File: src/rtl/serial_fa_pkg.sv
// Shared types and sizing helpers for the bit-serial adder controller.
package serial_fa_pkg;

  typedef enum logic [1:0] {
    IDLE = 2'd0,
    RUN  = 2'd1,
    DONE = 2'd2
  } state_e;

  // Bit counter must reach WIDTH-1 and stay representable for any legal WIDTH.
  function automatic int unsigned cnt_width(input int unsigned w);
    return $clog2(w + 1);
  endfunction

endpackage

File: src/rtl/fa_bit.sv
// One-bit full adder: the carry cell plus the sum cell, wired as a single bit slice.
module fa_bit (
  input  logic a,
  input  logic b,
  input  logic ci,
  output logic sum,
  output logic co
);

  logic p;

  // Propagate term is shared by the sum and carry cells.
  assign p   = a ^ b;
  assign sum = p ^ ci;
  assign co  = (a & b) | (ci & p);

endmodule

File: src/rtl/serial_fa_ctrl.sv
// Bit-serial WIDTH-bit adder: one shared full-adder cell, LSB first, one bit per clock,
// with valid/ready handshakes on request and result.
module serial_fa_ctrl
  import serial_fa_pkg::*;
#(
  parameter int unsigned WIDTH = 8
) (
  input  logic             clk,
  input  logic             rst,
  input  logic             in_valid,
  output logic             in_ready,
  input  logic [WIDTH-1:0] a,
  input  logic [WIDTH-1:0] b,
  input  logic             ci,
  output logic             out_valid,
  input  logic             out_ready,
  output logic [WIDTH-1:0] sum,
  output logic             co,
  output logic             busy
);

  localparam int unsigned CW = cnt_width(WIDTH);

  state_e           state_q, state_d;
  logic [WIDTH-1:0] a_sh_q, a_sh_d;
  logic [WIDTH-1:0] b_sh_q, b_sh_d;
  logic [WIDTH-1:0] sum_sh_q, sum_sh_d;
  logic             carry_q, carry_d;
  logic [CW-1:0]    cnt_q, cnt_d;
  logic [WIDTH-1:0] sum_q, sum_d;
  logic             co_q, co_d;
  logic             fa_sum, fa_co;

  fa_bit u_fa (
    .a   (a_sh_q[0]),
    .b   (b_sh_q[0]),
    .ci  (carry_q),
    .sum (fa_sum),
    .co  (fa_co)
  );

  always_ff @(posedge clk) begin
    if (rst) begin
      state_q  <= IDLE;
      a_sh_q   <= '0;
      b_sh_q   <= '0;
      sum_sh_q <= '0;
      carry_q  <= 1'b0;
      cnt_q    <= '0;
      sum_q    <= '0;
      co_q     <= 1'b0;
    end else begin
      state_q  <= state_d;
      a_sh_q   <= a_sh_d;
      b_sh_q   <= b_sh_d;
      sum_sh_q <= sum_sh_d;
      carry_q  <= carry_d;
      cnt_q    <= cnt_d;
      sum_q    <= sum_d;
      co_q     <= co_d;
    end
  end

  always_comb begin
    state_d  = state_q;
    a_sh_d   = a_sh_q;
    b_sh_d   = b_sh_q;
    sum_sh_d = sum_sh_q;
    carry_d  = carry_q;
    cnt_d    = cnt_q;
    sum_d    = sum_q;
    co_d     = co_q;

    case (state_q)
      IDLE: begin
        if (in_valid) begin
          a_sh_d  = a;
          b_sh_d  = b;
          carry_d = ci;
          cnt_d   = '0;
          state_d = RUN;
        end
      end
      RUN: begin
        // Operands drain LSB first; each new sum bit enters at the top.
        a_sh_d              = a_sh_q >> 1;
        b_sh_d              = b_sh_q >> 1;
        sum_sh_d            = sum_sh_q >> 1;
        sum_sh_d[WIDTH-1]   = fa_sum;
        carry_d             = fa_co;
        cnt_d               = cnt_q + CW'(1);
        if (cnt_q == CW'(WIDTH - 1)) begin
          sum_d   = sum_sh_d;
          co_d    = fa_co;
          state_d = DONE;
        end
      end
      DONE: begin
        if (out_ready) begin
          state_d = IDLE;
        end
      end
      default: state_d = IDLE;
    endcase
  end

  // Accept is blocked for the whole cycle a reset is being applied.
  assign in_ready  = (state_q == IDLE) && !rst;
  assign out_valid = (state_q == DONE);
  assign busy      = (state_q != IDLE);
  assign sum       = sum_q;
  assign co        = co_q;

endmodule
File: config.mk
export PLATFORM = ihp-sg13g2
export DESIGN_NAME = serial_fa_ctrl
export DESIGN_NICKNAME = d
export VERILOG_FILES = /design/src/rtl/serial_fa_pkg.sv /design/src/rtl/fa_bit.sv /design/src/rtl/serial_fa_ctrl.sv
export SDC_FILE = /design/constraint.sdc
export NUM_CORES = 1
export LEC_CHECK = 0
export ABC_AREA = 0
export BUFFER_PORTS_ARGS = -buffer_cell sg13g2_buf_4
export CAP_MARGIN = 20
export CORE_MARGIN = 22
export CORE_UTILIZATION = 56
export DETAILED_ROUTE_END_ITERATION = 10
export PLACE_DENSITY_LB_ADDON = 0.12
export SLEW_MARGIN = 20
export SYNTH_ARGS = -nofsm -noshare
export SYNTH_HDL_FRONTEND = slang
export SYNTH_SLANG_ARGS = --single-unit
File: constraint.sdc
create_clock -name clk -period 1.3 [get_ports clk]
set_clock_uncertainty 0.05 [all_clocks]
set_input_delay 0.26 -clock clk [delete_from_list [all_inputs] [get_ports clk]]
set_output_delay 0.26 -clock clk [all_outputs]
set_load 0.02 [all_outputs]
==> results_dict.tcl, run 1 <==
set metrics [dict create \
    syn_to_final_growth_pct 24.8 \
    p_total_mw 2.42 \
    fin_nets 308 \
    setup_violations 0 \
    cts_setup_buffers 0 \
    initialDrtViolationCount 43 \
    gp_congestion 0.497 \
    viasPerCell 5.28 \
    cts.sinks 39 \
    synth-seq-cells 39 \
    cp_cell_sequence "nand2b_2 > buf_1 > buf_1 > a21oi_1 > a21oi_1 > a21oi_1" \
    row_count 20 \
    syn_avg_cell_area_sq_um 17.2 \
    setup.worst_path.end "carry_q" \
    drive_above_1_share 0.161 \
    vias 1509 \
    timing.rr.end "carry_q" \
    avgRoutedWirePerCell_um 20.0 \
    clockPowerShare 0.214 \
    rrSetupSlack_ns 0.12 \
    crit_path_frequent_cell "a21oi_1" \
    startpoint_type "register" \
    end_kind "register" \
    hold_class "in2reg" \
    grt_pass1_wl_mm 9.60 \
    min_period_over_period 0.905 \
    tightest_slew_ns 0.333 \
    power_frac_comb 0.082 \
    dp.cells 276 \
    reg2reg_from "state_q[1]" \
    critPathBufInv 2 \
    worst-endpoint-arrival_ns 1.22 \
    metal4WireLength_um 49 \
    n_tap_cell 0 \
    grt_overflow_total 0 \
    insertion_delay_ns 0.22 \
    clkSlewWorstSetupHoldPaths_ns 0.04 \
    drv_fanout 0 \
    slowest_delay_ns 0.25 \
    p_leak_nw 121 \
    p_per_area_mw_per_mm2 561 \
    cp-startpoint "state_q[1]" \
    fin_ws_ns 0.124 \
    p_seq_frac 0.704 \
    critical_path_class "reg2reg" \
    cts_buffer_depth 2 \
    crit_cells 6 \
    remaining_drc_errors 0 \
    cts_buffers 9 \
    root_buffer "buf_4" \
    slowest_stage "dfrbpq_1" \
    crit_family "buffers and inverters" \
    slew-limit-headroom 0.867 \
    fin_crit_ns 1.18 \
    dieHeight_um 123 \
    wl_metal2_mm 3.11 \
    grt_max_degree 9 \
    maxCapViolations 0 \
    switchingPower_mw 0.386 \
    start_util 0.584 \
    cts_tree "built" \
    grt_pass1_vias 1631 \
    finalMaxSlewViolations 0 \
    peakVddDrop_mv 15.1 \
    reg2reg_depth 6 \
    rsz0062_at_grt "false" \
    netlist_area_sq_mm 0.00346 \
    max_freq_mhz 850 \
    diodes 0 \
    wl_mm 5.73 \
    grt_usage 0.0558 \
    power.share.switching 0.159 \
    yosysSeqAreaShare 0.553 \
    dp_slack_ns 0.126 \
    wl_metal3_mm 2.57 \
    htreeDepth 3 \
    io_pins 33 \
    ant_nets 0 \
    dp_hpwl_mm 4.44 \
    internal_power_mw 2.04 \
    core_sq_mm 0.00591 \
    io_buffers 32 \
    drt_first_pass_iters 4 \
    yosys.cell_types.count 26 \
    required_ns 1.34 \
    cts_hold_buf 0 \
    final_cells 286 \
    fin_tns_setup_ns 0 \
    ys_warn_count 1 \
    outcome "complete, no violations" \
    crit_fanout 7 \
    timing.final.hold_violations 0 \
    chipWidth_um 123 \
    antenna_found_initial 0 \
    synth-main-ff-cell "dfrbpq_1" \
    cts_resized 0 \
    synth_cells 201 \
    dieArea_sq_mm 0.0150 \
]
[routing by layer]
metal,share of wire,track usage
Metal5,0,0
Metal4,0.0086,0
Metal3,0.45,0.0859
Metal2,0.54,0.145
[state kept, by name (all words and copies together) (netlist names)]
signal / flops
a_sh_q: 8
b_sh_q: 8
sum: 8
sum_sh_q: 7
cnt_q: 4
state_q: 2
carry_q: 1
co: 1
[cell usage after synthesis (2+ instances only)]
library cell  count  area share
a21oi_1          23       0.060
a22oi_1           4       0.013
buf_1             7       0.015
buf_2             3      0.0079
dfrbpq_1         39        0.55
inv_1             3      0.0047
mux2_1           15       0.079
nand2_1          33       0.069
nor2_1           38       0.080
nor3_1           16       0.042
o21ai_1           3      0.0079
or2_1             2      0.0052
xnor2_1           2      0.0084
[cell families (layout without fill, tap and decap cells)]
logic type | Yosys count | in the layout | share of synthesized area
flip-flops | 39 | 39 | 0.553
XOR/XNOR | 2 | 2 | 0.00840
AND/OR/NAND/NOR | 98 | 98 | 0.226
AO/OA/AOI/OAI | 31 | 31 | 0.0845
multiplexers | 15 | 15 | 0.0787
other | 1 | 39 | 0.00210
buffers and inverters | 15 | 62 | 0.0472
[stage by stage]
stage | util | hold WS [ns] | cell area, sq um
4_1_cts | 0.729 | 0.160 | 4310
2_1_floorplan | - | 0.223 | 3730
5_1_grt | 0.729 | 0.155 | 4310
3_3_place_gp | 0.706 | 0.234 | 4180
6_report | 0.729 | 0.162 | 4310
3_5_place_dp | 0.706 | 0.237 | 4180
[power by group through the flow]
stage	clock (mW)	sequential, mW	combinational, mW
2_1_floorplan	0	1.72	0.141
3_3_place_gp	0	1.72	0.192
3_5_place_dp	0	1.72	0.196
4_1_cts	0.528	1.70	0.198
5_1_grt	0.584	1.71	0.222
6_report	0.519	1.70	0.198
[worst register-to-register path, delay by kind of cell, from the launching register on]
family | cells | stage delay, ns
and+or+nand+nor | 1 | 0.16
AOI/OAI and AO/OA | 3 | 0.21
DFF | 1 | 0.25
buffers and inverters | 2 | 0.39
[placed cells by master, fill, tap and decap left out, types with 2 or more instances in the layout]
cell	Yosys	routed
a21oi_1	23	23
mux2_1	15	15
xnor2_1	2	2
buf_4	0	41
o21ai_1	3	3
tiehi	1	39
inv_1	3	4
a22oi_1	4	4
nand2_1	33	33
buf_1	7	15
dfrbpq_1	39	39
nor2_1	38	38
or2_1	2	2
nor3_1	16	16
buf_2	3	2
[worst min-delay path by stage]
stage	start	end	depth (start not counted)
global placement	sum_sh_q[1]	sum[0]	2
CTS	rst	sum_sh_q[1]	2
global route	rst	sum_sh_q[1]	2
finish	rst	sum_sh_q[1]	2
detailed placement	sum_sh_q[1]	sum[0]	2
floorplan	sum_sh_q[1]	sum[0]	2
[layout make-up]
| cell class | count | area (sq um) |
|---|---|---|
| tie cells | 39 | 283 |
| fillers | 292 | 1600 |
| inverters | 3 | 16.3 |
| multi-input cells | 146 | 1380 |
| flip-flops and latches | 39 | 1910 |
| clock buffers | 9 | 131 |
| repair buffers | 49 | 591 |
| clock inverters | 1 | 5.44 |
No activity file was read; power rests on OpenSTA's default activity.
==> run 2: changes to the inputs <==
--- a/config.mk
+++ b/config.mk
@@ -9,7 +9,7 @@
 export BUFFER_PORTS_ARGS = -buffer_cell sg13g2_buf_4
 export CAP_MARGIN = 20
 export CORE_MARGIN = 22
-export CORE_UTILIZATION = 56
+export CORE_UTILIZATION = 54
 export DETAILED_ROUTE_END_ITERATION = 10
 export PLACE_DENSITY_LB_ADDON = 0.12
 export SLEW_MARGIN = 20
==> run 2 against run 1 <==
Against the previous run:
- worst hold slack gained 0.0015 ns
- wire length shrank 4.1%
- sequential power is essentially flat
- critical path depth shrank 1
- power is essentially flat
- combinational power is essentially flat
- utilization shrank 1.1 points
==> results_dict.tcl, run 2 (synthesis results as in run 1) <==
set metrics [dict create \
    min_to "b_sh_q[7]" \
    dp_hpwl_mm 4.31 \
    outcome "complete, no violations" \
    postLayoutCellArea_sq_mm 0.00432 \
    antenna_found_initial 0 \
    grt_max_degree 9 \
    rsz0062_at_grt "false" \
    cp_cell_sequence "nand2b_2 > or3_1 > buf_1 > nand2_1 > a21oi_1" \
    multi_input_area_sq_mm 0.00138 \
    startpoint_type "register" \
    dp.cells 278 \
    critical_path_class "reg2reg" \
    end_kind "register" \
    cts_hold_buf 0 \
    cts_buffer_depth 2 \
    dieArea_sq_mm 0.0154 \
    htreeDepth 3 \
    grt_pass1_wl_mm 9.43 \
    peakVddDrop_mv 6.02 \
    dieHeight_um 124 \
    io_pins 33 \
    io_buffers 32 \
    cts_buffers 9 \
    p_leak_nw 127 \
    drive_above_1_share 0.153 \
    cts_tree "built" \
    fin_crit_ns 1.15 \
    placed_cell_area_sq_mm 0.00419 \
    cts_resized 0 \
    power.share.switching 0.159 \
    clkSlewWorstSetupHoldPaths_ns 0.04 \
    root_buffer "buf_4" \
    remaining_drc_errors 0 \
    p_seq_frac 0.704 \
    timing.final.hold_violations 0 \
    viasPerCell 5.01 \
    initialDrtViolationCount 39 \
    final_common_cell "buf_4" \
    row_count 20 \
    wl_metal2_mm 2.93 \
    avgRoutedWirePerCell_um 19.1 \
    clockPowerShare 0.215 \
    core_sq_mm 0.00602 \
    ant_nets 0 \
    finalMaxSlewViolations 0 \
    wl_mm 5.49 \
    hold-path-cell-count 3 \
    min_period_over_period 0.887 \
    p_per_area_mw_per_mm2 560 \
    chipWidth_um 124 \
    cts.sinks 39 \
    grt_overflow_total 0 \
    slew-limit-headroom 0.893 \
    required_ns 1.35 \
    timing.rr.end "sum[1]" \
    metal4WireLength_um 41 \
    n_tap_cell 0 \
    drt_first_pass_iters 4 \
    internal_power_mw 2.04 \
    hold_slack_ns 0.163 \
    crit_fanout 8 \
    hold_class "in2reg" \
    utilization 0.718 \
    worst-endpoint-arrival_ns 1.21 \
    slowest_delay_ns 0.28 \
    insertion_delay_ns 0.22 \
    fin_nets 310 \
    rrSetupSlack_ns 0.15 \
    start_util 0.574 \
    min-delay-start "b[7]" \
    maxCapViolations 0 \
    slowest_stage "or3_1" \
    nFillCells 295 \
    max_freq_mhz 867 \
    p_total_mw 2.42 \
    reg2reg_from "state_q[1]" \
    diodes 0 \
    fin_ws_ns 0.147 \
    syn_to_final_growth_pct 25.1 \
    dp_slack_ns 0.160 \
    grt_pass1_vias 1610 \
    seqCellArea_sq_mm 0.00191 \
    tightest_slew_ns 0.268 \
    switchingPower_mw 0.384 \
    drv_fanout 0 \
    power_frac_comb 0.081 \
    wl_metal3_mm 2.52 \
    vias 1442 \
    final_cells 288 \
    grt_usage 0.0544 \
    setup_violations 0 \
    reg2reg_depth 5 \
    cts_setup_buffers 0 \
    gp_congestion 0.508 \
    final_cell_mix "buf_4 (41), dfrbpq_1 (39), tiehi (39)" \
    fin_tns_setup_ns 0 \
]
## run 2: changes by cell type in the layout (fill, tap and decap cells not counted), sizes merged
cell,delta
buf,+2
## run 2: cell type report
cell class,instances,share of cell area
tie,39,0.0655
clock inverter,1,0.00126
inverter,3,0.00378
timing repair buffer,51,0.139
clock buffer,9,0.0302
sequential,39,0.442
multi-input combinational,146,0.318
## run 2: critical path, delay by kind of cell, from the launching register on
kind                   cells  cell delay, ns
buffers and inverters      1            0.15
flip-flops                 1            0.23
AO/OA/AOI/OAI              1            0.06
AND/OR/NAND/NOR            3            0.54
## run 2: power by group through the flow
stage	Clock, mW	Sequential (mW)	Combinational, mW
global placement	0	1.72	0.193
floorplan	0	1.72	0.141
detailed placement	0	1.72	0.195
global route	0.574	1.71	0.224
CTS	0.538	1.70	0.196
finish	0.520	1.70	0.196
## run 2: worst max path at each step
stage	slack (ns)	start	end	cells past startpoint
after floorplan	0.30	state_q[1]	sum[0]	6
after global placement	0.20	in_valid	a_sh_q[4]	6
after detailed placement	0.16	state_q[1]	sum[1]	5
after CTS	0.15	state_q[1]	sum[1]	5
after global routing	0.06	state_q[1]	a_sh_q[4]	5
final	0.15	state_q[1]	sum[1]	5
## run 2: routing by layer
metal   part of all wire  GRT usage
Metal3              0.46     0.0877
Metal5                 0          0
Metal4            0.0075          0
Metal2              0.53      0.135
==> run 3: changes to the inputs <==
==> constraint.sdc (replaced) <==
create_clock -name clk -period 1.3 [get_ports clk]
set_clock_uncertainty 0.05 [all_clocks]
set_input_delay 0.195 -clock clk [delete_from_list [all_inputs] [get_ports clk]]
set_output_delay 0.195 -clock clk [all_outputs]
set_load 0.02 [all_outputs]
==> run 3 against run 2 <==
Against the previous run:
- sequential share of layout area up 0.20 points
- power down 0.46%
- highest routed layer unchanged
- setup slack better by 0.0070 ns
==> results_dict.tcl, run 3 (synthesis results as in run 1) <==
set metrics [dict create \
    grt_max_degree 9 \
    start_util 0.574 \
    p_leak_nw 132 \
    syn_to_final_growth_pct 24.5 \
    fin_tns_setup_ns 0 \
    dp_hpwl_mm 4.47 \
    min_period_over_period 0.881 \
    cts_resized 0 \
    postLayoutCellArea_sq_mm 0.00430 \
    setup_violations 0 \
    chipWidth_um 124 \
    remaining_drc_errors 0 \
    max_freq_mhz 873 \
    p_total_mw 2.41 \
    peakVddDrop_mv 8.47 \
    required_ns 1.35 \
    cts_buffers 9 \
    grt_pass1_vias 1562 \
    drive_above_1_share 0.158 \
    timing.rr.end "sum[7]" \
    grt_pass1_wl_mm 9.51 \
    utilization 0.714 \
    outcome "complete, no violations" \
    finalMaxSlewViolations 0 \
    worst-endpoint-arrival_ns 1.20 \
    n_tap_cell 0 \
    final_common_cell "buf_4" \
    dieHeight_um 124 \
    vias 1475 \
    startpoint_type "register" \
    clkSlewWorstSetupHoldPaths_ns 0.04 \
    row_count 20 \
    reg2reg_from "state_q[1]" \
    dp_slack_ns 0.173 \
    htreeDepth 3 \
    p_per_area_mw_per_mm2 560 \
    hold_class "in2reg" \
    cts_tree "built" \
    drt_first_pass_iters 4 \
    placed_cell_area_sq_mm 0.00417 \
    slew-limit-headroom 0.867 \
    viasPerCell 5.18 \
    timing.final.hold_violations 0 \
    final_cell_mix "buf_4 (41), dfrbpq_1 (39), tiehi (39)" \
    cts_setup_buffers 0 \
    io_pins 33 \
    insertion_delay_ns 0.22 \
    grt_overflow_total 0 \
    initialDrtViolationCount 68 \
    grt_usage 0.0559 \
    fin_nets 307 \
    min_to "sum_sh_q[1]" \
    tightest_slew_ns 0.334 \
    cts_hold_buf 0 \
    antenna_found_initial 0 \
    wl_mm 5.71 \
    gp_congestion 0.507 \
    cts.sinks 39 \
    min-delay-start "rst" \
    ant_nets 0 \
    crit_fanout 8 \
    root_buffer "buf_4" \
    fin_ws_ns 0.154 \
    io_buffers 32 \
    core_sq_mm 0.00602 \
    avgRoutedWirePerCell_um 20.0 \
    rrSetupSlack_ns 0.15 \
    critical_path_class "reg2reg" \
    drv_fanout 0 \
    diodes 0 \
    rsz0062_at_grt "false" \
    dieArea_sq_mm 0.0154 \
    maxCapViolations 0 \
    hold-path-cell-count 2 \
    end_kind "register" \
    fin_crit_ns 1.15 \
    cts_buffer_depth 2 \
    reg2reg_depth 5 \
]
-- run 3: changes by cell type in the layout (fill, tap and decap cells not counted), sizes merged --
| cell | before | now |
|---|---|---|
| buf | 60 | 57 |
-- run 3: worst max path at each step --
stage / start / to / slack [ns] / depth (start not counted)
after floorplan: state_q[1] / sum[0] / 0.30 / 6
after global placement: in_valid / a_sh_q[4] / 0.21 / 6
after detailed placement: state_q[1] / sum[7] / 0.17 / 5
after CTS: state_q[1] / sum[7] / 0.15 / 5
after global routing: state_q[1] / sum[7] / 0.07 / 5
final: state_q[1] / sum[7] / 0.15 / 5
-- run 3: layout make-up --
type | count | area [sq um]
fill | 280 | 1720
multi-input combinational | 146 | 1380
clock inverter | 1 | 5.44
sequential | 39 | 1910
clock buffer | 9 | 131
inverter | 3 | 16.3
tie | 39 | 283
timing repair buffer | 48 | 582
-- run 3: power breakdown --
| part | internal, mW | total (mW) | switching [mW] |
|---|---|---|---|
| logic | 0.0971 | 0.196 | 0.0993 |
| registers | 1.68 | 1.70 | 0.0224 |
| clock network | 0.256 | 0.508 | 0.252 |
-- run 3: critical path, stage by stage (launching register included) --
cell and delay, ns:
dfrbpq_1 0.23, nand2b_2 0.20, or3_1 0.27, buf_1 0.16, nand2_1 0.06, a21oi_1 0.06
-- run 3: stage by stage --
| step | std cells | hold WS, ns |
|---|---|---|
| after floorplan | 239 | 0.223 |
| after global placement | 275 | 0.233 |
| after detailed placement | 275 | 0.240 |
| after CTS | 285 | 0.0771 |
| after global routing | 285 | 0.0667 |
| final | 285 | 0.0882 |
-- run 3: routing by layer --
layer | routed length, um | vias up | GRT usage
Metal1 | - | 831 | -
Metal2 | 3130 | 624 | 0.144
Metal3 | 2470 | 20 | 0.0863
Metal4 | 116 | 0 | 0
Metal5 | 0 | - | 0
